### config.mk
export PLATFORM = ihp-sg13g2
export DESIGN_NAME = spi_accel_responder
export DESIGN_NICKNAME = d
export VERILOG_FILES = /design/src/rtl/spi_accel_responder.sv
export SDC_FILE = /design/constraint.sdc
export NUM_CORES = 1
export LEC_CHECK = 0
export ABC_AREA = 0
export BUFFER_PORTS_ARGS = -buffer_cell sg13g2_buf_4
export CORE_ASPECT_RATIO = 0.7
export CORE_MARGIN = 24
export CORE_UTILIZATION = 40
export CTS_BUF_LIST = sg13g2_buf_16
export CTS_CLUSTER_SIZE = 8
export DETAILED_ROUTE_END_ITERATION = 12
export MAX_ROUTING_LAYER = Metal4
export PLACE_DENSITY = 0.68
export SYNTH_ARGS = -nofsm -noshare
export SYNTH_HDL_FRONTEND = slang
export SYNTH_SLANG_ARGS = --single-unit
### constraint.sdc
create_clock -name clk -period 1.4 [get_ports clk]
set_input_delay 0.28 -clock clk [delete_from_list [all_inputs] [get_ports clk]]
set_output_delay 0.28 -clock clk [all_outputs]
set_load 0.05 [all_outputs]
### src/rtl/spi_accel_responder.sv
// spi_accel_responder: SPI mode-3 target exposing an accelerometer-style register map.
// Define SPI_RESP_DRDY_INT_EN to add INT_ENABLE (0x2E) and the data-ready interrupt on int1.
module spi_accel_responder (
  input  logic        clk,
  input  logic        reset,
  input  logic        spi_sclk,
  input  logic        spi_cs_n,
  input  logic        spi_sdi,
  output logic        spi_sdo,
  output logic        spi_sdo_oe,
  input  logic        sample_valid,
  input  logic [15:0] sample_x,
  input  logic [15:0] sample_y,
  input  logic [15:0] sample_z,
  output logic [7:0]  bw_rate,
  output logic [7:0]  power_ctl,
  output logic [7:0]  data_format,
  output logic        reg_wr,
  output logic [5:0]  reg_wr_addr,
  output logic        int1
);
  typedef enum logic [2:0] {IDLE, CMD, WDATA, RDATA, WAIT_CS} state_t;
  state_t state_q, state_d;
  logic [2:0] sclk_q, sclk_d, cs_q, cs_d, cnt_q, cnt_d;
  logic [1:0] sdi_q, sdi_d;
  logic [7:0] sh_q, sh_d, bw_q, bw_d, pc_q, pc_d, df_q, df_d, rd_data, byte_in;
  logic [5:0] addr_q, addr_d, wr_addr_q, wr_addr_d, addr_inc, ld_addr;
  logic       mb_q, mb_d, sdo_q, sdo_d, oe_q, oe_d, wr_q, wr_d, pend_vld_q, pend_vld_d;
  logic [47:0] snap_q, snap_d, pend_q, pend_d;
  logic       sclk_rise, sclk_fall, cs_rise, cs_fall, cs_n_s, byte_done, wr_ok, wr_commit;
  logic       snap_load, pend_commit;
`ifdef SPI_RESP_DRDY_INT_EN
  logic [7:0] ien_q, ien_d;
  logic       drdy_q, drdy_d;
  assign int1 = drdy_q & ien_q[7];
`else
  assign int1 = 1'b0;
`endif
  assign sclk_rise = sclk_q[1] & ~sclk_q[2];
  assign sclk_fall = ~sclk_q[1] & sclk_q[2];
  assign cs_rise   = cs_q[1] & ~cs_q[2];
  assign cs_fall   = ~cs_q[1] & cs_q[2];
  assign cs_n_s    = cs_q[1];
  assign byte_in   = {sh_q[6:0], sdi_q[1]};
  assign addr_inc  = addr_q + {5'd0, mb_q};
  // Address of the byte about to be loaded for shifting out: command target or next data address
  assign ld_addr   = (state_q == CMD) ? byte_in[5:0] : addr_inc;
  assign spi_sdo     = sdo_q;
  assign spi_sdo_oe  = oe_q;
  assign bw_rate     = bw_q;
  assign power_ctl   = pc_q;
  assign data_format = df_q;
  assign reg_wr      = wr_q;
  assign reg_wr_addr = wr_addr_q;
  always_comb begin
    case (ld_addr)
      6'h00:   rd_data = 8'hE5;
      6'h2C:   rd_data = bw_q;
      6'h2D:   rd_data = pc_q;
`ifdef SPI_RESP_DRDY_INT_EN
      6'h2E:   rd_data = ien_q;
`endif
      6'h31:   rd_data = df_q;
      6'h32:   rd_data = snap_q[7:0];
      6'h33:   rd_data = snap_q[15:8];
      6'h34:   rd_data = snap_q[23:16];
      6'h35:   rd_data = snap_q[31:24];
      6'h36:   rd_data = snap_q[39:32];
      6'h37:   rd_data = snap_q[47:40];
      default: rd_data = 8'h00;
    endcase
  end
  always_comb begin
    sclk_d = {sclk_q[1:0], spi_sclk};
    cs_d = {cs_q[1:0], spi_cs_n};
    sdi_d = {sdi_q[0], spi_sdi};
    state_d = state_q;
    cnt_d = cnt_q;
    sh_d = sh_q;
    addr_d = addr_q;
    mb_d = mb_q;
    byte_done = 1'b0;
    if (cs_rise) state_d = IDLE;
    else case (state_q)
      IDLE: if (cs_fall) begin
        state_d = CMD;
        cnt_d = 3'd0;
      end
      CMD, WDATA, RDATA: begin
        if (sclk_fall && state_q == RDATA) sh_d = {sh_q[6:0], 1'b0};
        if (sclk_rise) begin
          cnt_d = cnt_q + 3'd1;
          sh_d = (state_q == RDATA) ? sh_q : byte_in;
          if (cnt_q == 3'd7) begin
            byte_done = 1'b1;
            addr_d = ld_addr;
            mb_d = (state_q == CMD) ? byte_in[6] : mb_q;
            if (state_q == CMD) state_d = byte_in[7] ? RDATA : WDATA;
            if (state_d == RDATA) sh_d = rd_data;
          end
        end
      end
      default: ;
    endcase
`ifdef SPI_RESP_DRDY_INT_EN
    wr_ok = addr_q == 6'h2C || addr_q == 6'h2D || addr_q == 6'h2E || addr_q == 6'h31;
`else
    wr_ok = addr_q == 6'h2C || addr_q == 6'h2D || addr_q == 6'h31;
`endif
    wr_commit = byte_done && state_q == WDATA && wr_ok;
    wr_d = wr_commit;
    wr_addr_d = wr_commit ? addr_q : wr_addr_q;
    bw_d = (wr_commit && addr_q == 6'h2C) ? byte_in : bw_q;
    pc_d = (wr_commit && addr_q == 6'h2D) ? byte_in : pc_q;
    df_d = (wr_commit && addr_q == 6'h31) ? byte_in : df_q;
    oe_d = state_d == RDATA;
    sdo_d = oe_d & ((state_q == RDATA && sclk_fall) ? sh_q[7] : sdo_q);
    // Samples arriving mid-transaction wait in pend until cs_n rises
    pend_commit = cs_rise & pend_vld_q;
    pend_d = (sample_valid & ~cs_n_s) ? {sample_z, sample_y, sample_x} : pend_q;
    pend_vld_d = (sample_valid & ~cs_n_s) | (pend_vld_q & ~cs_rise);
    snap_load = pend_commit | (sample_valid & cs_n_s);
    snap_d = (sample_valid & cs_n_s) ? {sample_z, sample_y, sample_x} : pend_commit ? pend_q : snap_q;
`ifdef SPI_RESP_DRDY_INT_EN
    ien_d = (wr_commit && addr_q == 6'h2E) ? byte_in : ien_q;
    drdy_d = snap_load | (drdy_q & ~(byte_done && state_q == RDATA && addr_q == 6'h37));
`endif
  end
  always_ff @(posedge clk) begin
    if (reset) begin
      state_q <= spi_cs_n ? IDLE : WAIT_CS;
      sclk_q <= 3'b111;
      cs_q <= 3'b111;
      sdi_q <= 2'b00;
      cnt_q <= 3'd0;
      sh_q <= 8'h00;
      addr_q <= 6'd0;
      mb_q <= 1'b0;
      bw_q <= 8'h0A;
      pc_q <= 8'h00;
      df_q <= 8'h00;
      sdo_q <= 1'b0;
      oe_q <= 1'b0;
      wr_q <= 1'b0;
      wr_addr_q <= 6'd0;
      snap_q <= 48'd0;
      pend_q <= 48'd0;
      pend_vld_q <= 1'b0;
`ifdef SPI_RESP_DRDY_INT_EN
      ien_q <= 8'h00;
      drdy_q <= 1'b0;
`endif
    end else begin
      state_q <= state_d;
      sclk_q <= sclk_d;
      cs_q <= cs_d;
      sdi_q <= sdi_d;
      cnt_q <= cnt_d;
      sh_q <= sh_d;
      addr_q <= addr_d;
      mb_q <= mb_d;
      bw_q <= bw_d;
      pc_q <= pc_d;
      df_q <= df_d;
      sdo_q <= sdo_d;
      oe_q <= oe_d;
      wr_q <= wr_d;
      wr_addr_q <= wr_addr_d;
      snap_q <= snap_d;
      pend_q <= pend_d;
      pend_vld_q <= pend_vld_d;
`ifdef SPI_RESP_DRDY_INT_EN
      ien_q <= ien_d;
      drdy_q <= drdy_d;
`endif
    end
  end
endmodule

### ihp-sg13g2_excerpts/config.mk
# From ihp-sg13g2/config.mk (excerpt)
# A value set with ?= is a default, which the design's own settings replace.
export DONT_USE_CELLS += \
sg13g2_lgcp_1 \
sg13g2_sighold \
sg13g2_slgcp_1 \
sg13g2_dfrbp_2
export MIN_ROUTING_LAYER    ?= Metal2
export MAX_ROUTING_LAYER    ?= Metal5
### ihp-sg13g2_excerpts/tech.lef
# From ihp-sg13g2/lef/sg13g2_tech.lef (excerpt)
LAYER Metal1
  TYPE ROUTING ;
  DIRECTION HORIZONTAL ;
  PITCH 0.42 ;
  WIDTH 0.16 ;
END Metal1
LAYER Metal2
  TYPE ROUTING ;
  DIRECTION VERTICAL ;
  PITCH 0.48 ;
  WIDTH 0.20 ;
END Metal2
LAYER Metal3
  TYPE ROUTING ;
  DIRECTION HORIZONTAL ;
  PITCH 0.42 ;
  WIDTH 0.20 ;
END Metal3
LAYER Metal4
  TYPE ROUTING ;
  DIRECTION VERTICAL ;
  PITCH 0.48 ;
  WIDTH 0.20 ;
END Metal4
LAYER Metal5
  TYPE ROUTING ;
  DIRECTION HORIZONTAL ;
  PITCH 0.42 ;
  WIDTH 0.20 ;
END Metal5
# From ihp-sg13g2/lef/sg13g2_stdcell.lef (excerpt)
SITE CoreSite
  CLASS CORE ;
  SIZE 0.48 BY 3.78 ;
END CoreSite
### ihp-sg13g2_excerpts/setRC.tcl
# From ihp-sg13g2/setRC.tcl (excerpt)
# kohm/um and pF/um, for estimates until the routed wires are extracted.
set_layer_rc -layer Metal2 -resistance 2.53519E-03 -capacitance 1.69121E-04
set_layer_rc -layer Metal3 -resistance 1.54329E-03 -capacitance 1.82832E-04
set_layer_rc -layer Metal4 -resistance 6.31424E-04 -capacitance 1.66454E-04
set_layer_rc -layer Metal5 -resistance 6.84051E-04 -capacitance 8.57431E-05
set_wire_rc -signal -resistance 2.07259E-03 -capacitance 1.73072E-04
set_wire_rc -clock -resistance 2.48603E-03 -capacitance 1.44812E-04
### ihp-sg13g2_excerpts/cells.lib
/* An excerpt, not the whole library; the values are those that the flow read. It holds, for a
   selection of cell families, the type with the most total area after synthesis of run 1. Some
   cells of the worst setup path after layout of run 1 are included. Some of that path's arcs have
   their delay table, with only the index points near the path's slews and loads. Of an arc's
   conditions, only those that set its delay on the path are kept. Everything else is left out. */
/* ihp-sg13g2/lib/sg13g2_stdcell_typ_1p20V_25C.lib */
library (sg13g2_stdcell_typ_1p20V_25C) {
  delay_model : table_lookup;
  capacitive_load_unit (1,pf);
  leakage_power_unit : "1pW";
  time_unit : "1ns";
  voltage_unit : "1V";
  input_threshold_pct_fall : 50;
  input_threshold_pct_rise : 50;
  nom_temperature : 25;
  nom_voltage : 1.2;
  output_threshold_pct_fall : 50;
  output_threshold_pct_rise : 50;
  slew_lower_threshold_pct_fall : 20;
  slew_lower_threshold_pct_rise : 20;
  slew_upper_threshold_pct_fall : 80;
  slew_upper_threshold_pct_rise : 80;
  operating_conditions (sg13g2_stdcell_typ_1p20V_25C) {
    process : 1;
    temperature : 25;
    voltage : 1.2;
  }
  lu_table_template (TIMING_DELAY_7x7ds1) {
    variable_1 : input_net_transition;
    variable_2 : total_output_net_capacitance;
  }
  cell (sg13g2_a221oi_1) {
    area : 14.5152;
    pin (Y) {
      direction : "output";
      function : "!((A1*A2)+(B1*B2)+C1)";
      timing () {
        related_pin : "A1";
        timing_sense : negative_unate;
        timing_type : combinational;
        when : "(A2 * B1 * !B2 * !C1)";
        cell_rise (TIMING_DELAY_7x7ds1) {
          index_1 ("0.0186, 0.0966");
          index_2 ("0.001, 0.0234, 0.039");
          values ( \
            "0.10679, 0.30735, 0.444921", \
            "0.135137, 0.3378, 0.475713" \
          );
        }
      }
    }
    pin (A1) {
      direction : "input";
      capacitance : 0.00296655;
      rise_capacitance : 0.00294125;
      fall_capacitance : 0.00299185;
    }
    pin (A2) {
      direction : "input";
      capacitance : 0.00300247;
      rise_capacitance : 0.00305076;
      fall_capacitance : 0.00295419;
    }
    pin (B1) {
      direction : "input";
      capacitance : 0.00292453;
      rise_capacitance : 0.00291621;
      fall_capacitance : 0.00293285;
    }
    pin (B2) {
      direction : "input";
      capacitance : 0.00302059;
      rise_capacitance : 0.00308525;
      fall_capacitance : 0.00295594;
    }
    pin (C1) {
      direction : "input";
      capacitance : 0.0028559;
      rise_capacitance : 0.00293337;
      fall_capacitance : 0.00277843;
    }
  }
  cell (sg13g2_and2_2) {
    area : 10.8864;
    pin (X) {
      direction : "output";
      function : "(A*B)";
      timing () {
        related_pin : "B";
        timing_sense : positive_unate;
        timing_type : combinational;
        cell_fall (TIMING_DELAY_7x7ds1) {
          index_1 ("0.0966, 0.174");
          index_2 ("0.001, 0.0468, 0.078");
          values ( \
            "0.114146, 0.179688, 0.215261", \
            "0.142229, 0.209803, 0.245501" \
          );
        }
      }
    }
    pin (A) {
      direction : "input";
      capacitance : 0.00253864;
      rise_capacitance : 0.00254264;
      fall_capacitance : 0.00253463;
    }
    pin (B) {
      direction : "input";
      capacitance : 0.00255322;
      rise_capacitance : 0.00261141;
      fall_capacitance : 0.00249503;
    }
  }
  cell (sg13g2_buf_2) {
    area : 9.072;
    pin (X) {
      direction : "output";
      function : "A";
      timing () {
        related_pin : "A";
        timing_sense : positive_unate;
        timing_type : combinational;
        cell_rise (TIMING_DELAY_7x7ds1) {
          index_1 ("0.0186, 0.0966, 0.174");
          index_2 ("0.001, 0.0468");
          values ( \
            "0.0560683, 0.126202", \
            "0.0935084, 0.164723", \
            "0.117733, 0.190429" \
          );
        }
      }
    }
    pin (A) {
      direction : "input";
      capacitance : 0.00261926;
      rise_capacitance : 0.002663;
      fall_capacitance : 0.00257552;
    }
  }
  cell (sg13g2_dfrbpq_1) {
    area : 48.9888;
    cell_leakage_power : 510.516;
    pin (Q) {
      direction : "output";
      function : "IQ";
    }
    pin (CLK) {
      direction : "input";
      capacitance : 0.00276968;
      rise_capacitance : 0.00296935;
      fall_capacitance : 0.00253673;
    }
    pin (D) {
      direction : "input";
      capacitance : 0.00141962;
      rise_capacitance : 0.00140953;
      fall_capacitance : 0.00142972;
    }
    pin (RESET_B) {
      direction : "input";
      capacitance : 0.00508666;
      rise_capacitance : 0.00509659;
      fall_capacitance : 0.00507838;
    }
    ff (IQ,IQN) {
      clear : "RESET_B'";
      clocked_on : "CLK";
      next_state : "D";
    }
  }
  cell (sg13g2_dfrbpq_2) {
    area : 50.8032;
    pin (Q) {
      direction : "output";
      function : "IQ";
      timing () {
        related_pin : "CLK";
        timing_sense : non_unate;
        timing_type : rising_edge;
        cell_rise (TIMING_DELAY_7x7ds1) {
          index_1 ("0.0186, 0.0966, 0.174");
          index_2 ("0.001, 0.0468");
          values ( \
            "0.167479, 0.239245", \
            "0.205028, 0.276785", \
            "0.230715, 0.302456" \
          );
        }
      }
    }
    pin (CLK) {
      direction : "input";
      capacitance : 0.00277906;
      rise_capacitance : 0.00297907;
      fall_capacitance : 0.00254571;
    }
    pin (D) {
      direction : "input";
      capacitance : 0.00142328;
      rise_capacitance : 0.00141333;
      fall_capacitance : 0.00143324;
    }
    pin (RESET_B) {
      direction : "input";
      capacitance : 0.00513072;
      rise_capacitance : 0.00514108;
      fall_capacitance : 0.00512209;
    }
    ff (IQ,IQN) {
      clear : "RESET_B'";
      clocked_on : "CLK";
      next_state : "D";
    }
  }
  cell (sg13g2_mux2_1) {
    area : 18.144;
    cell_leakage_power : 246.339;
    pin (X) {
      direction : "output";
      function : "(!S*A0)+(S*A1)";
    }
    pin (A0) {
      direction : "input";
      capacitance : 0.00278055;
      rise_capacitance : 0.00282301;
      fall_capacitance : 0.00273808;
    }
    pin (A1) {
      direction : "input";
      capacitance : 0.00288461;
      rise_capacitance : 0.0029269;
      fall_capacitance : 0.00284232;
    }
    pin (S) {
      direction : "input";
      capacitance : 0.00505031;
      rise_capacitance : 0.00509659;
      fall_capacitance : 0.00500403;
    }
  }
  cell (sg13g2_nand2_1) {
    area : 7.2576;
    cell_leakage_power : 81.2456;
    pin (Y) {
      direction : "output";
      function : "!(A*B)";
    }
    pin (A) {
      direction : "input";
      capacitance : 0.00288593;
      rise_capacitance : 0.00292764;
      fall_capacitance : 0.00284422;
    }
    pin (B) {
      direction : "input";
      capacitance : 0.00297812;
      rise_capacitance : 0.00309603;
      fall_capacitance : 0.0028602;
    }
  }
  cell (sg13g2_nand4_1) {
    area : 10.8864;
    pin (Y) {
      direction : "output";
      function : "!(A*B*C*D)";
      timing () {
        related_pin : "C";
        timing_sense : negative_unate;
        timing_type : combinational;
        cell_fall (TIMING_DELAY_7x7ds1) {
          index_1 ("0.0186, 0.0966");
          index_2 ("0.001, 0.0234, 0.039");
          values ( \
            "0.0791897, 0.257114, 0.379621", \
            "0.10484, 0.287102, 0.410026" \
          );
        }
      }
    }
    pin (A) {
      direction : "input";
      capacitance : 0.00287103;
      rise_capacitance : 0.00290247;
      fall_capacitance : 0.00283958;
    }
    pin (B) {
      direction : "input";
      capacitance : 0.00301034;
      rise_capacitance : 0.00310698;
      fall_capacitance : 0.00291369;
    }
    pin (C) {
      direction : "input";
      capacitance : 0.00302907;
      rise_capacitance : 0.00313842;
      fall_capacitance : 0.00291972;
    }
    pin (D) {
      direction : "input";
      capacitance : 0.00299934;
      rise_capacitance : 0.00312127;
      fall_capacitance : 0.00287742;
    }
  }
  cell (sg13g2_nor2_1) {
    area : 7.2576;
    cell_leakage_power : 82.9235;
    pin (Y) {
      direction : "output";
      function : "!(A+B)";
    }
    pin (A) {
      direction : "input";
      capacitance : 0.00304068;
      rise_capacitance : 0.00301218;
      fall_capacitance : 0.00306918;
    }
    pin (B) {
      direction : "input";
      capacitance : 0.00291906;
      rise_capacitance : 0.00299277;
      fall_capacitance : 0.00284534;
    }
  }
  cell (sg13g2_nor2_2) {
    area : 10.8864;
    pin (Y) {
      direction : "output";
      function : "!(A+B)";
      timing () {
        related_pin : "B";
        timing_sense : negative_unate;
        timing_type : combinational;
        cell_rise (TIMING_DELAY_7x7ds1) {
          index_1 ("0.0186, 0.0966");
          index_2 ("0.001, 0.0234, 0.039");
          values ( \
            "0.0310609, 0.0993172, 0.144975", \
            "0.0515849, 0.133242, 0.179925" \
          );
        }
      }
    }
    pin (A) {
      direction : "input";
      capacitance : 0.00580332;
      rise_capacitance : 0.0057576;
      fall_capacitance : 0.00584904;
    }
    pin (B) {
      direction : "input";
      capacitance : 0.00560432;
      rise_capacitance : 0.00575112;
      fall_capacitance : 0.00545751;
    }
  }
  cell (sg13g2_or2_1) {
    area : 9.072;
    pin (X) {
      direction : "output";
      function : "(A+B)";
      timing () {
        related_pin : "A";
        timing_sense : positive_unate;
        timing_type : combinational;
        cell_fall (TIMING_DELAY_7x7ds1) {
          index_1 ("0.0186, 0.0966, 0.174");
          index_2 ("0.001, 0.0234");
          values ( \
            "0.0927283, 0.157376", \
            "0.122088, 0.187558", \
            "0.142595, 0.209748" \
          );
        }
      }
    }
    pin (A) {
      direction : "input";
      capacitance : 0.00246875;
      rise_capacitance : 0.0024593;
      fall_capacitance : 0.00247819;
    }
    pin (B) {
      direction : "input";
      capacitance : 0.00229712;
      rise_capacitance : 0.00234896;
      fall_capacitance : 0.00224527;
    }
  }
}
Yosys cells after proc, flatten, opt, wreduce, memory -nomap -nowiden
Cells that the tools add are included.
{"block": "word_totals", "regBits": 159, "latch_bits": 0, "ramBits": 0, "romBits": 0, "in_bits": 54, "out_inout_bits": 34, "elab_cells": 103, "n_memories": 0}
{"block": "op_classes", "addsub": 2, "mul": 0, "div": 0, "order_cmp": 0, "n_eq_ne": 20, "shifts": 0, "muxes": 30, "n_bitwise": 15, "n_reduce_logical": 18}
{"cell": "$mux W48", "count": 2}
{"cell": "$pmux W8 S10", "count": 1}
{"cell": "$eq A6 B6 Y1 const B", "count": 12}
{"cell": "$mux W8", "count": 5}
{"cell": "$mux W3", "count": 13}
{"cell": "$eq A3 B2 Y1 const B", "count": 4}
{"cell": "$pmux W3 S2", "count": 2}
{"cell": "$and A1 B1 Y1", "count": 9}
{"cell": "$reduce_and A4 Y1", "count": 2}
{"cell": "$add A6 B1 Y6", "count": 1}
{"cell": "$logic_and A1 B1 Y1", "count": 6}
{"cell": "$logic_not A6 Y1", "count": 1}
{"cell": "$mux W1", "count": 6}
{"cell": "$mux W6", "count": 1}
{"cell": "$reduce_bool A2 Y1", "count": 3}
{"cell": "$not A1 Y1", "count": 5}
{"cell": "$reduce_and A5 Y1", "count": 1}
{"cell": "$ne A2 B2 Y1 const B", "count": 2}
{"cell": "$add A3 B1 Y3 const B", "count": 1}
{"cell": "$eq A3 B1 Y1 const B", "count": 1}
{"cell": "$eq A3 B3 Y1 const B", "count": 1}
{"cell": "$logic_not A3 Y1", "count": 1}
{"cell": "$reduce_and A3 Y1", "count": 1}
{"cell": "$reduce_or A3 Y1", "count": 1}
{"cell": "2 further kinds", "count": 3}

Longest topological paths before layout
Gate-level depths: netlist of run 1.
{"block": "logic_depth", "ltp_word": 12, "depth_mapped": 11, "mapped_depth_nobuf": 7}

Worst setup path before layout of run 1
Ideal clock, no wire load.
{"block": "synth_path", "path_kind": "register -> register", "startpoint": "reg addr_q[2]", "endpoint": "reg sh_q[1]", "setup_time_ns": 0.138, "t_arrival_ns": 1.287, "t_required_ns": 1.262, "path_slack_ns": -0.026, "stages_incl_launch_ff": 11, "path_buffers": 3, "synth_period_minus_slack_ns": 1.426, "cell_sequence": "dfrbpq_1 buf_16 and4_1 buf_8 and2_1 buf_4 nor3_2 nor4_2 a221oi_1 and3_1 a221oi_1"}
{"block": "synth_via", "elab_chain_cells": 7, "word_cells_on_any_way": 16, "cone_classes": "1 x add/sub; 9 x eq/ne; 5 x mux; 1 x reduce/logical"}
{"element": "from (decl)", "line_no": "27", "source": "logic [5:0] addr_q, addr_d, wr_addr_q, wr_addr_d, addr_inc, ld_addr;"}
{"element": "from (signal assigned)", "line_no": "160", "source": "addr_q <= addr_d;"}
{"element": "$add A6 B1 Y6 (*)", "line_no": "45", "source": "assign addr_inc = addr_q + {5'd0, mb_q};"}
{"element": "$mux W6 (*)", "line_no": "47", "source": "assign ld_addr = (state_q == CMD) ? byte_in[5:0] : addr_inc;"}
{"element": "$eq A6 B6 Y1 or $logic_not A6 Y1 (tied branches)", "line_no": "56", "source": "case (ld_addr)"}
{"element": "$pmux W8 S10 (*)", "line_no": "56"}
{"element": "$mux W8 (*)", "line_no": "99", "source": "if (state_d == RDATA) sh_d = rd_data;"}
{"element": "$mux W8 (*)", "line_no": "94", "source": "if (cnt_q == 3'd7) begin"}
{"element": "$mux W8 (*)", "line_no": "91", "source": "if (sclk_rise) begin"}
{"element": "to (signal assigned)", "line_no": "136", "source": "sh_q <= 8'h00;"}
{"element": "to (signal assigned)", "line_no": "159", "source": "sh_q <= sh_d;"}
{"element": "to (decl)", "line_no": "26", "source": "logic [7:0] sh_q, sh_d, bw_q, bw_d, pc_q, pc_d, df_q, df_d, rd_data, byte_in;"}
Every way passes the cells marked *; elsewhere a longest branch is shown, timed or not.
A chain may end at the register's enable or synchronous reset.

Worst setup path in the final report of run 1
{"block": "layout_path", "startpoint": "reg state_q[0]", "endpoint": "reg sh_q[1]"}
{"block": "layout_via", "elab_chain_cells": 10, "word_cells_on_any_way": 29, "cone_classes": "13 x eq/ne; 11 x mux; 5 x reduce/logical"}
{"element": "from (decl)", "line_no": "23", "source": "state_t state_q, state_d;"}
{"element": "from (signal assigned)", "line_no": "131", "source": "state_q <= spi_cs_n ? IDLE : WAIT_CS;"}
{"element": "from (signal assigned)", "line_no": "154", "source": "state_q <= state_d;"}
{"element": "$eq A3 B1 Y1", "line_no": "47, 84, 98"}
{"element": "$mux W3", "line_no": "98", "source": "if (state_q == CMD) state_d = byte_in[7] ? RDATA : WDATA;"}
{"element": "$mux W3", "line_no": "94"}
{"element": "$mux W3", "line_no": "91"}
{"element": "$mux W3", "line_no": "84", "source": "else case (state_q)"}
{"element": "$mux W3", "line_no": "83", "source": "if (cs_rise) state_d = IDLE;"}
{"element": "$eq A3 B2 Y1", "line_no": "99"}
{"element": "$mux W8", "line_no": "99"}
{"element": "$mux W8", "line_no": "94"}
{"element": "$mux W8", "line_no": "91"}
Parallel ways exist; a longest one is shown, timed or not. The select of a mux whose other input is x is not followed.

Cells and area after synthesis of run 1, for the excerpt's cell types
{"cell": "dfrbpq_1", "count": 159, "area_um2": 7789.2}
{"cell": "nand2_1", "count": 167, "area_um2": 1212.0}
{"cell": "mux2_1", "count": 63, "area_um2": 1143.1}
{"cell": "nor2_1", "count": 125, "area_um2": 907.2}
{"cell": "a221oi_1", "count": 16, "area_um2": 232.2}
{"cell": "buf_2", "count": 19, "area_um2": 172.4}
{"cell": "or2_1", "count": 16, "area_um2": 145.2}
{"cell": "nand4_1", "count": 4, "area_um2": 43.5}
{"cell": "nor2_2", "count": 3, "area_um2": 32.7}
{"cell": "other types (31)", "count": 419, "area_um2": 4140.9}
{"cell": "all cells", "count": 991, "area_um2": 15818.4}

Slew, load and delay along the final worst setup path of run 1
Loads are pin plus wire capacitance. Wire resistance can move a delay away from a plain table lookup.
{"block": "layout_path_start", "path_kind": "register -> register", "launch_clk_at_ns": 0.2870}
{"cell": "dfrbpq_2", "arc": "CLK->Q", "edges": "rise->rise", "wire_delay_in_ns": 0.0000, "input_transition_ns": 0.0222, "output_load_pF": 0.0130, "cell_delay_ns": 0.1879}
{"cell": "buf_2", "arc": "A->X", "edges": "rise->rise", "wire_delay_in_ns": 0.0002, "input_transition_ns": 0.0399, "output_load_pF": 0.0109, "cell_delay_ns": 0.0814}
{"cell": "nand2b_2", "arc": "B->Y", "edges": "rise->fall", "wire_delay_in_ns": 0.0001, "input_transition_ns": 0.0338, "output_load_pF": 0.0200, "cell_delay_ns": 0.0752}
{"cell": "nor2_2", "arc": "B->Y", "edges": "fall->rise", "wire_delay_in_ns": 0.0003, "input_transition_ns": 0.0717, "output_load_pF": 0.0376, "cell_delay_ns": 0.1642}
{"cell": "buf_8", "arc": "A->X", "edges": "rise->rise", "wire_delay_in_ns": 0.0010, "input_transition_ns": 0.1702, "output_load_pF": 0.0256, "cell_delay_ns": 0.1270}
{"cell": "nand4_1", "arc": "C->Y", "edges": "rise->fall", "wire_delay_in_ns": 0.0002, "input_transition_ns": 0.0327, "output_load_pF": 0.0069, "cell_delay_ns": 0.1306}
{"cell": "and2_2", "arc": "B->X", "edges": "fall->fall", "wire_delay_in_ns": 0.0001, "input_transition_ns": 0.1222, "output_load_pF": 0.0251, "cell_delay_ns": 0.1582}
{"cell": "buf_1", "arc": "A->X", "edges": "fall->fall", "wire_delay_in_ns": 0.0001, "input_transition_ns": 0.0545, "output_load_pF": 0.0042, "cell_delay_ns": 0.0758}
{"cell": "or2_1", "arc": "A->X", "edges": "fall->fall", "wire_delay_in_ns": 0.0000, "input_transition_ns": 0.0241, "output_load_pF": 0.0097, "cell_delay_ns": 0.1200}
{"cell": "and3_1", "arc": "A->X", "edges": "fall->fall", "wire_delay_in_ns": 0.0002, "input_transition_ns": 0.0467, "output_load_pF": 0.0072, "cell_delay_ns": 0.0887}
{"cell": "a221oi_1", "arc": "A1->Y", "edges": "fall->rise", "wire_delay_in_ns": 0.0001, "input_transition_ns": 0.0341, "output_load_pF": 0.0030, "cell_delay_ns": 0.1300}
{"block": "layout_capture", "t_arrival_ns": 1.6283, "t_required_ns": 1.5438, "path_slack_ns": -0.0845}

==> results of run 1 <==
registers in the layout, indices dropped and copies added (netlist names), 2 cells and up:
name	cells
data_format	8
sh_q	8
sdi_q	2
power_ctl	8
snap_q	48
cnt_q	3
bw_rate	8
pend_q	48
reg_wr_addr	6
addr_q	6
state_q	3
cs_q	3
sclk_q	3
kinds of logic (layout without fill, tap and decap cells):
| group | after synthesis | in the layout |
|---|---|---|
| XOR/XNOR | 1 | 1 |
| AND/OR/NAND/NOR | 462 | 462 |
| other | 2 | 160 |
| AO/OA/AOI/OAI | 195 | 195 |
| multiplexers | 65 | 65 |
| buffers and inverters | 107 | 372 |
| flip-flops | 159 | 159 |
path summary, 6_finish.rpt:
path	start	to	slack [ns]	cells past startpoint
worst max-delay path	state_q[0]	sh_q[1]	-0.08	10
worst min-delay path	spi_sdi	sdi_q[0]	0.15	2
worst max register to register	state_q[0]	sh_q[1]	-0.08	10
worst min register to register	sdi_q[0]	sdi_q[1]	0.26	1
layer usage:
| layer | vias up | wire length, um | global-route usage (%) |
|---|---|---|---|
| Metal2 | 3696 | 17900 | 17.8 |
| Metal1 | 4194 | - | - |
| Metal5 | - | 0 | - |
| Metal3 | 174 | 18200 | 14.4 |
| Metal4 | 0 | 1040 | 0 |
through the flow:
step	area (um^2)	utilization, %	std cells	setup TNS, ns
global route	21800	56.5	1414	-2.71
finish	21800	56.5	1414	-0.581
CTS	21400	55.5	1401	-0.0272
floorplan	17000	-	1149	0
global placement	18900	49.1	1333	-0.622
detailed placement	19000	49.1	1334	-0.783
critical path: stages (launching register included):
cell      delay, ns
dfrbpq_2       0.19
buf_2          0.08
nand2b_2       0.08
nor2_2         0.16
buf_8          0.13
nand4_1        0.13
and2_2         0.16
buf_1          0.08
or2_1          0.12
and3_1         0.09
a221oi_1       0.13
cell usage after synthesis, drive strengths merged, types with 6 or more instances:
cell,n
or2,16
dfrbpq,159
nor3,62
buf,92
nand2,168
nand3,9
a22oi,36
a21o,6
a21oi,86
nor2b,14
and2,26
nor2,128
mux2,65
o21ai,51
nand2b,12
inv,15
a221oi,16
area by class of cell:
type,count,area [um^2],area share [%]
tie,160,1160,5.32
timing repair buffer,306,3330,15.3
multi-input combinational,723,7200,33.0
clock buffer,49,2220,10.2
clock inverter,2,10.9,0.0499
sequential,159,7810,35.8
inverter,15,83.5,0.383
what timing repair did:
action | 4_1_cts | 5_1_grt
gates resized for setup | 26 | 60
setup endpoints to repair | 17 | 59
pin swaps | 19 | 44
setup buffers | 16 | 14
power by group through the flow:
stage / combinational, mW / sequential (mW) / clock (mW)
floorplan: 0.359 / 6.38 / 0
global placement: 0.579 / 6.42 / 0
detailed placement: 0.585 / 6.42 / 0
CTS: 0.595 / 6.38 / 6.95
global route: 0.680 / 6.39 / 7.16
finish: 0.609 / 6.38 / 6.90
==> results by group, run 1 <==
Global routing
  – Largest net degree at the start of global routing: 17
  – Vias in the first global route: 8435
  – Initial antenna violation count: 0
  – Grt ovf: 0
  – All-layer global routing usage: 11.0%
  – First-pass GRT wire length: 56.9 mm

Detailed routing
  – DR iter-0 viols: 517
  – Post-route ant nets: 0
  – Routed length per instance: 26.3 um
  – Drt drc: 0
  – Via count: 8064
  – Routed wire length: 37.1 mm
  – DR pass1 iterations: 4
  – Vias per Instance: 5.70

CTS
  – Clk pin slew, worst setup/hold paths: 0.02 ns
  – Hold buffer count at CTS: 0
  – CTS H-tree lvls: 5
  – CTS Root Cell: buf_16
  – CTS tree: built
  – Clock sinks: 159
  – CTS Buf Count: 49
  – Clock latency at the later pin of the worst-skew pair: 0.29 ns
  – Clock Path Buffers: 3

STA
  – Final count of hold timing violations: 0
  – RSZ-0062 raised after global routing: true
  – Post-route setup slack: -0.0845 ns
  – Tmin final: 1.48 ns
  – Clock skew: 0.00362 ns
  – Hold slack: 0.146 ns
  – Setup Viol. Count Final: 16
  – Slew HR: 88.6%
  – Slew Viols, Final: 0
  – Max-fanout violation count: 1
  – Period utilization: 106%
  – Worst-margin pin slew: 0.285 ns
  – Fmax: 0.674 GHz

Yosys
  – Number of library cell types mapped by synthesis: 40
  – Mapped Avg Cell Area: 16.0 um^2
  – Post-Synthesis Cells: 991
  – Largest family of logic cells by synthesized area: simple AND/OR/NAND/NOR gates
  – Xor/xnor share of the synthesized area: 0.0918%
  – Post-synth top flop: dfrbpq_1
  – Post-synth top area share: 49.2%
  – Area leader, netlist: dfrbpq_1
  – Ys Warns: 1
  – Top cells by area, synth: dfrbpq_1 49%, nand2_1 7.7%, mux2_1 7.2%
  – Mapped Area: 0.0158 mm^2
  – Seq/Total Area, Yosys: 49.2%
  – Compound-cell area share of the yosys netlist: 12.3%
  – Yosys reg bits: 159
  – Simple-gate share of the synthesized area: 24.2%
  – Mux cell area share after synthesis: 7.48%

Power and ir drop
  – Reg power frac: 46.0%
  – Pwr dens: 637 mW/mm^2
  – Sw Share: 16.0%
  – Total power: 13.9 mW
  – P_leak: 1210 nW
  – Combinational Power Share: 4.4%
  – Peak supply drop: 18.1 mV
  – Clock share of power: 49.7%
  – Pint: 11.7 mW
  – Psw: 2.23 mW

Die
  – Num rows: 43
  – Die width: 286 um
  – Core area: 0.0386 mm^2
  – Initial Util: 41.0%
  – Num ports: 88
  – Die Footprint: 0.0612 mm^2
  – N_taps: 0
  – Die Y: 214 um

Setup path
  – Worst Path Required: 1.54 ns
  – CP Class: flip-flop to flip-flop
  – CP max FO: 7
  – Critical Path Sink Type: flip-flop
  – CP startpoint kind: flip-flop
  – WP data arrival: 1.63 ns

Placement
  – Setup WS pre-CTS: -0.127 ns
  – Count of input and output buffers: 86
  – Placer Congestion: 0.630
  – Post-DP HPWL: 28.9 mm

Cells and area
  – Final-stage net count: 1468
  – Fillers: 2083
  – Most common cell after layout, fill and taps aside: tiehi
  – Layout cell share with drive strength beyond 1: 20.4%
  – Commonest non-fill, non-tap cells in the layout: 159 x tiehi, 150 x dfrbpq_1, 149 x nand2_1
  – Syn-to-layout area delta: 37.9%
  – Diode count: 0

Job
  – Max Cap Viol: 0

Run status
  – Status: finished with violations
  – Failing checks: max-fanout violations, negative setup slack

Min path
  – Worst hold path type: input port to flip-flop
No activity file was read; power rests on OpenSTA's default activity.
==> run 2: changes to the inputs <==
--- a/config.mk
+++ b/config.mk
@@ -7,14 +7,16 @@
 export LEC_CHECK = 0
 export ABC_AREA = 0
 export BUFFER_PORTS_ARGS = -buffer_cell sg13g2_buf_4
+export CELL_PAD_IN_SITES_DETAIL_PLACEMENT = 0
+export CELL_PAD_IN_SITES_GLOBAL_PLACEMENT = 1
 export CORE_ASPECT_RATIO = 0.7
 export CORE_MARGIN = 24
-export CORE_UTILIZATION = 40
+export CORE_UTILIZATION = 43
 export CTS_BUF_LIST = sg13g2_buf_16
 export CTS_CLUSTER_SIZE = 8
 export DETAILED_ROUTE_END_ITERATION = 12
 export MAX_ROUTING_LAYER = Metal4
-export PLACE_DENSITY = 0.68
+export PLACE_DENSITY = 0.85
 export SYNTH_ARGS = -nofsm -noshare
 export SYNTH_HDL_FRONTEND = slang
 export SYNTH_SLANG_ARGS = --single-unit
==> run 2 against run 1 <==
  * The flow still finishes with violations (max-fanout violations, negative setup slack)
  * Clock power is essentially flat
  * Combinational power shrank 1%
  * Critical path type unchanged
  * Sequential share of layout area rose by 0.21 points
  * Largest cell class unchanged
  * Sequential power barely moved
  * Die area down 5.6%
  * Critical path depth fell by 1
  * Fmax fell by 3.0%
==> results by group, run 2 (synthesized netlist as in run 1, its figures left out) <==
Cells and area
  – Regs by FF count: pend_q: 48 flops, snap_q: 48 flops (unchanged)
  – Commonest non-fill, non-tap cells in the layout: 165 x nand2_1, 159 x tiehi, 153 x dfrbpq_1, 153 x buf_1, 124 x nor2_1 (was 159 x tiehi, 150 x dfrbpq_1, 149 x nand2_1)
  – Diode count: 0 (unchanged)
  – Layout cell share with drive strength beyond 1: 17.4% (was 20.4%)
  – Most common cell after layout, fill and taps aside: nand2_1 (was tiehi)
  – Fillers: 1838 (was 2083)
  – Syn-to-layout area delta: 37.0% (was 37.9%)
  – Final-stage net count: 1470 (was 1468)

Setup path
  – Most frequent CP cell: a22oi_1
  – CP startpoint kind: flip-flop (unchanged)
  – Worst path max stage delay: 0.21 ns (was 0.19 ns)
  – Critical Path Sink Type: flip-flop (unchanged)
  – CP Class: flip-flop to flip-flop (unchanged)
  – CP Cell Sequence: buf_1 > and3_2 > mux2_2 > a22oi_1 > buf_2 > nor2b_2 > a22oi_1 > and4_1 > a221oi_1 (was buf_2 > nand2b_2 > nor2_2 > buf_8 > nand4_1 > and2_2 > buf_1 > or2_1 > and3_1 > a221oi_1)
  – R2r setup slk: -0.13 ns (was -0.08 ns)
  – Slowest CP cell: dfrbpq_2 (unchanged)
  – CP delay by family, top: simple AND/OR/NAND/NOR gates (unchanged)
  – Buf/Inv on CP: 2 (was 3)
  – Worst Path Required: 1.55 ns (was 1.54 ns)
  – CP max FO: 7 (unchanged)
  – WP data arrival: 1.68 ns (was 1.63 ns)

STA
  – Setup Viol. Count Final: 14 (was 16)
  – Post-route setup slack: -0.130 ns (was -0.0845 ns)
  – Period utilization: 109% (was 106%)
  – Max-fanout violation count: 1 (unchanged)
  – Clock skew: 0.00758 ns (was 0.00362 ns)
  – Total negative slack: -0.794 ns (was -0.581 ns)
  – Tmin final: 1.53 ns (was 1.48 ns)
  – Slew HR: 88.8% (was 88.6%)
  – Final count of hold timing violations: 0 (unchanged)
  – Slew Viols, Final: 0 (unchanged)
  – Worst-margin pin slew: 0.280 ns (was 0.285 ns)
  – Fmax: 0.654 GHz (was 0.674 GHz)
  – RSZ-0062 raised after global routing: true (unchanged)

Power and ir drop
  – P_leak: 1020 nW (was 1210 nW)
  – Total power: 13.9 mW (about the same)
  – Pwr dens: 641 mW/mm^2 (was 637 mW/mm^2)
  – Peak supply drop: 16.8 mV (was 18.1 mV)

Global routing
  – All-layer global routing usage: 11.9% (was 11.0%)
  – First-pass GRT wire length: 57.3 mm (was 56.9 mm)
  – Grt ovf: 0 (unchanged)
  – Largest net degree at the start of global routing: 17 (unchanged)
  – Vias in the first global route: 8432 (was 8435)
  – Initial antenna violation count: 0 (unchanged)

Placement
  – Count of input and output buffers: 86 (unchanged)
  – Placer Congestion: 0.618 (was 0.630)
  – Setup WS pre-CTS: -0.109 ns (was -0.127 ns)
  – Post-DP HPWL: 29.2 mm (was 28.9 mm)

Detailed routing
  – Routed length per instance: 26.5 um (was 26.3 um)
  – Via count: 7937 (was 8064)
  – DR pass1 iterations: 5 (was 4)
  – DR iter-0 viols: 488 (was 517)
  – Drt drc: 0 (unchanged)
  – Vias per Instance: 5.61 (was 5.70)
  – Routed wire length: 37.5 mm (was 37.1 mm)
  – Post-route ant nets: 0 (unchanged)

Die
  – N_taps: 0 (unchanged)
  – Num ports: 88 (unchanged)
  – Die Y: 208 um (was 214 um)
  – Die width: 277 um (was 286 um)
  – Core area: 0.0355 mm^2 (was 0.0386 mm^2)
  – Num rows: 41 (was 43)
  – Die Footprint: 0.0578 mm^2 (was 0.0612 mm^2)
  – Initial Util: 44.6% (was 41.0%)

CTS
  – CTS H-tree lvls: 5 (unchanged)
  – Clock Path Buffers: 3 (unchanged)
  – Clock sinks: 159 (unchanged)
  – Clk pin slew, worst setup/hold paths: 0.02 ns (about the same)
  – CTS Root Cell: buf_16 (unchanged)
  – CTS tree: built (unchanged)
  – CTS Buf Count: 49 (unchanged)
  – Clock latency at the later pin of the worst-skew pair: 0.29 ns (about the same)
  – Hold buffer count at CTS: 0 (unchanged)

Job
  – Max Cap Viol: 0 (unchanged)

Run status
  – Failing checks: max-fanout violations, negative setup slack (unchanged)
  – Status: finished with violations (unchanged)

Min path
  – Worst hold path type: input port to flip-flop (unchanged)
==> run 2: cell types whose count changed in the layout (fill, tap and decap cells not counted), moves of 7 or more <==
cell     delta
a21oi_2    -11
nand2_1    +16
a21oi_1    +11
buf_1       +7
buf_2       -7
nand2_2    -16
==> run 2: layout make-up <==
type / instances / area [um^2] / area share [%]
Sequential cell: 159 / 7800 / 36.0
Multi-Input combinational cell: 723 / 7060 / 32.6
Timing Repair Buffer: 308 / 3340 / 15.4
Clock buffer: 49 / 2220 / 10.3
Tie cell: 160 / 1160 / 5.36
Inverter: 15 / 83.5 / 0.385
Clock inverter: 2 / 10.9 / 0.0502
==> run 2: worst reg2reg max path: cells and delay by family (launching register included) <==
family | cells | stage delay, ns
AOI/OAI and AO/OA | 3 | 0.34
buffers and inverters | 2 | 0.22
DFF | 1 | 0.21
muxes | 1 | 0.19
and+or+nand+nor | 3 | 0.43
==> run 2: repair_timing <==
item	4_1_cts	5_1_grt
setup buffers	16	22
endpoints found under the setup margin	22	39
pin swaps	20	37
gates resized for setup	15	25
==> run 2: worst paths after layout <==
check	startpoint	endpoint	cells after the start
worst max-delay path	mb_q	sh_q[2]	9
worst min-delay path	spi_sdi	sdi_q[0]	2
worst max register to register	mb_q	sh_q[2]	9
worst min register to register	sdi_q[0]	sdi_q[1]	1
==> run 2: metal layers <==
layer	vias up	wire [um]	GRT usage, %
Metal3	198	18300	15.3
Metal4	0	1120	0.266
Metal2	3546	18100	19.2
Metal1	4193	-	-
Metal5	-	0	-
==> run 2: metrics by stage <==
| stage | hold slack (ns) | cell area, um^2 | utilization, % | cells |
|---|---|---|---|---|
| after floorplan | 0.246 | 17000 | - | 1149 |
| after global placement | 0.250 | 19000 | 53.5 | 1331 |
| after detailed placement | 0.252 | 19000 | 53.5 | 1331 |
| after CTS | 0.127 | 21400 | 60.4 | 1398 |
| after global routing | 0.127 | 21700 | 61.1 | 1416 |
| final | 0.148 | 21700 | 61.1 | 1416 |
==> run 2: where the power goes <==
part,switching [mW],internal (mW)
combinational,0.321,0.281
sequential,0.0712,6.31
clock,1.84,5.07
total,2.23,11.7
==> run 3: changes to the inputs <==
==> constraint.sdc (replaced) <==
create_clock -name clk -period 1.4 [get_ports clk]
set_input_delay 0 -clock clk [delete_from_list [all_inputs] [get_ports clk]]
set_output_delay 0 -clock clk [all_outputs]
set_load 0.05 [all_outputs]
==> run 3 against run 2 <==
  * The flow still finishes with violations (max-fanout violations, negative setup slack)
  * Clock power hardly changed
  * Wire length is 1.3% higher
  * Flip-flop and latch count stayed put
  * Fmax is 1.8% lower
  * Clock skew is 0.011 ns higher
  * Sequential power hardly changed
  * First-iteration DRC count is 4.3% lower
  * Die area stayed put
  * Sequential share of layout area is 1.5 points lower
  * Critical endpoint is now sh_q[6]
  * Largest cell class unchanged
  * Highest routed layer unchanged
==> results by group, run 3 (synthesized netlist as in run 1, its figures left out) <==
STA
  – Max-fanout violation count: 1 (unchanged)
  – Worst-margin pin slew: 0.269 ns (was 0.280 ns)
  – Tmin final: 1.56 ns (was 1.53 ns)
  – Final count of hold timing violations: 0 (unchanged)
  – Clock skew: 0.0185 ns (was 0.00758 ns)
  – Slew HR: 89.3% (was 88.8%)
  – RSZ-0062 raised after global routing: true (unchanged)
  – Post-route setup slack: -0.158 ns (was -0.130 ns)
  – Setup Viol. Count Final: 8 (was 14)
  – Total negative slack: -0.873 ns (was -0.794 ns)
  – Period utilization: 111% (was 109%)
  – Slew Viols, Final: 0 (unchanged)
  – Fmax: 0.642 GHz (was 0.654 GHz)

CTS
  – CTS Buf Count: 49 (unchanged)
  – Clock sinks: 159 (unchanged)
  – CTS tree: built (unchanged)
  – Clock latency at the later pin of the worst-skew pair: 0.30 ns (was 0.29 ns)
  – Clock Path Buffers: 3 (unchanged)
  – CTS Root Cell: buf_16 (unchanged)
  – Clk pin slew, worst setup/hold paths: 0.02 ns (about the same)
  – CTS H-tree lvls: 5 (unchanged)

Detailed routing
  – Vias per Instance: 5.51 (was 5.61)
  – Routed length per instance: 25.6 um (was 26.5 um)
  – DR pass1 iterations: 5 (unchanged)
  – DR iter-0 viols: 467 (was 488)
  – Post-route ant nets: 0 (unchanged)
  – Via count: 8180 (was 7937)
  – Routed wire length: 38.0 mm (was 37.5 mm)
  – Drt drc: 0 (unchanged)

Die
  – Initial Util: 44.6% (unchanged)
  – Die Y: 208 um (unchanged)
  – Die width: 277 um (unchanged)
  – Die Footprint: 0.0578 mm^2 (unchanged)
  – N_taps: 0 (unchanged)
  – Num ports: 88 (unchanged)
  – Num rows: 41 (unchanged)
  – Core area: 0.0355 mm^2 (unchanged)

Global routing
  – Metal4 Resource Use GR: 0.0228% (was 0.266%)
  – Grt Metal3 use: 15.5% (was 15.3%)
  – GR Util Metal2: 19.9% (was 19.2%)
  – Initial antenna violation count: 0 (unchanged)
  – First-pass GRT wire length: 58.6 mm (was 57.3 mm)
  – All-layer global routing usage: 12.2% (was 11.9%)
  – Largest net degree at the start of global routing: 17 (unchanged)
  – Top Usage Layer GRT: Metal2 (unchanged)
  – Vias in the first global route: 8701 (was 8432)
  – Grt ovf: 0 (unchanged)

Run status
  – Failing checks: max-fanout violations, negative setup slack (unchanged)
  – Status: finished with violations (unchanged)

Setup path
  – Slowest CP cell: dfrbpq_2 (unchanged)
  – R2r endpoint: sh_q[6] (was sh_q[2])
  – Worst Path Required: 1.54 ns (was 1.55 ns)
  – CP delay by family, top: compound AO/OA/AOI/OAI gates (was simple AND/OR/NAND/NOR gates)
  – CP startpoint kind: flip-flop (unchanged)
  – R2R cell count: 10 (was 9)
  – Critical Path Sink Type: flip-flop (unchanged)
  – CP max FO: 8 (was 7)
  – CP Class: flip-flop to flip-flop (unchanged)
  – R2r setup slk: -0.16 ns (was -0.13 ns)
  – Buf/Inv on CP: 3 (was 2)
  – CP Cell Sequence: buf_1 > buf_1 > nand2b_1 > o21ai_1 > nand3_1 > o21ai_1 > buf_4 > a22oi_1 > and3_1 > a221oi_1 (was buf_1 > and3_2 > mux2_2 > a22oi_1 > buf_2 > nor2b_2 > a22oi_1 > and4_1 > a221oi_1)
  – WP data arrival: 1.69 ns (was 1.68 ns)
  – RR Startpoint: addr_q[1] (was mb_q)
  – Worst path max stage delay: 0.21 ns (about the same)
  – CP Depth: 10 (was 9)

Placement
  – Placed inst area: 0.0190 mm^2 (about the same)
  – Count of input and output buffers: 86 (unchanged)
  – Placer Congestion: 0.618 (about the same)
  – Placed insts: 1343 (was 1331)
  – Post-DP HPWL: 28.9 mm (was 29.2 mm)

Power and ir drop
  – Peak supply drop: 21.0 mV (was 16.8 mV)
  – Pwr dens: 619 mW/mm^2 (was 641 mW/mm^2)
  – P_leak: 977 nW (was 1020 nW)

Cells and area
  – Regs by FF count: pend_q: 48 flops, snap_q: 48 flops (unchanged)
  – Commonest non-fill, non-tap cells in the layout: 177 x buf_1, 164 x nand2_1, 159 x tiehi (was 165 x nand2_1, 159 x tiehi, 153 x dfrbpq_1, 153 x buf_1, 124 x nor2_1)
  – Final-stage net count: 1538 (was 1470)
  – Syn-to-layout area delta: 43.0% (was 37.0%)
  – Diode count: 0 (unchanged)
  – Fin area: 0.0226 mm^2 (was 0.0217 mm^2)
  – Layout cell share with drive strength beyond 1: 16.4% (was 17.4%)
  – Non-Filler Instances: 1484 (was 1416)
  – Most common cell after layout, fill and taps aside: buf_1 (was nand2_1)

Min path
  – Hold EP: pend_q[16] (was sdi_q[0])
  – Worst hold path type: input port to flip-flop (unchanged)
  – Worst hold path depth: 4 (was 2)
  – Hold path start: sample_valid (was spi_sdi)

Job
  – Max Cap Viol: 0 (unchanged)
run 3: timing repair:
| item | in CTS | in global routing |
|---|---|---|
| gates resized for setup | 28 | 24 |
| hold endpoints to repair | 76 | 0 |
| hold buffers | 52 | 0 |
| setup buffers | 24 | 15 |
| pin swaps | 31 | 26 |
| setup endpoints to repair | 14 | 29 |
run 3: how the worst max path moves through the flow:
| stage | slack [ns] | endpoint | start |
|---|---|---|---|
| finish | -0.16 | sh_q[6] | addr_q[1] |
| detailed placement | -0.19 | sh_q[2] | mb_q |
| floorplan | 0.002 | sh_q[1] | mb_q |
| global placement | -0.13 | sh_q[5] | addr_q[1] |
| global route | -0.31 | sh_q[6] | mb_q |
| CTS | -0.05 | sh_q[2] | mb_q |
run 3: tightest hold or removal path: stages:
cell and delay, ns:
buf_4 0.06, nand2b_1 0.11, nand2_1 0.08, a21oi_1 0.07
run 3: final cells by class:
type	instances	area [um^2]
tie cells	160	1160
multi-input cells	723	7080
clock inverters	2	10.9
repair buffers	376	4270
inverters	15	83.5
fillers	1784	12900
flip-flops and latches	159	7800
clock buffers	49	2220
run 3: where the power goes:
| part | internal, mW | switching [mW] |
|---|---|---|
| Clock | 5.07 | 1.86 |
| Combinational | 0.359 | 0.336 |
| Sequential | 6.31 | 0.0717 |
| Total | 11.7 | 2.26 |
run 3: stage by stage:
stage          total power, mW  hold slack (ns)  setup slack (ns)  utilization [%]
4_1_cts                   14.0           0.0601           -0.0536             63.0
5_1_grt                   14.4           0.0840            -0.312             63.8
2_1_floorplan             6.74           0.0814           0.00239                -
3_3_place_gp              6.99            0.156            -0.131             53.5
6_report                  14.0           0.0912            -0.158             63.8
3_5_place_dp              7.00            0.157            -0.189             53.5
run 3: routing by layer:
layer	vias up	wire length, um
Metal3	164	18500
Metal1	4331	-
Metal5	-	0
Metal4	0	808
Metal2	3685	18700
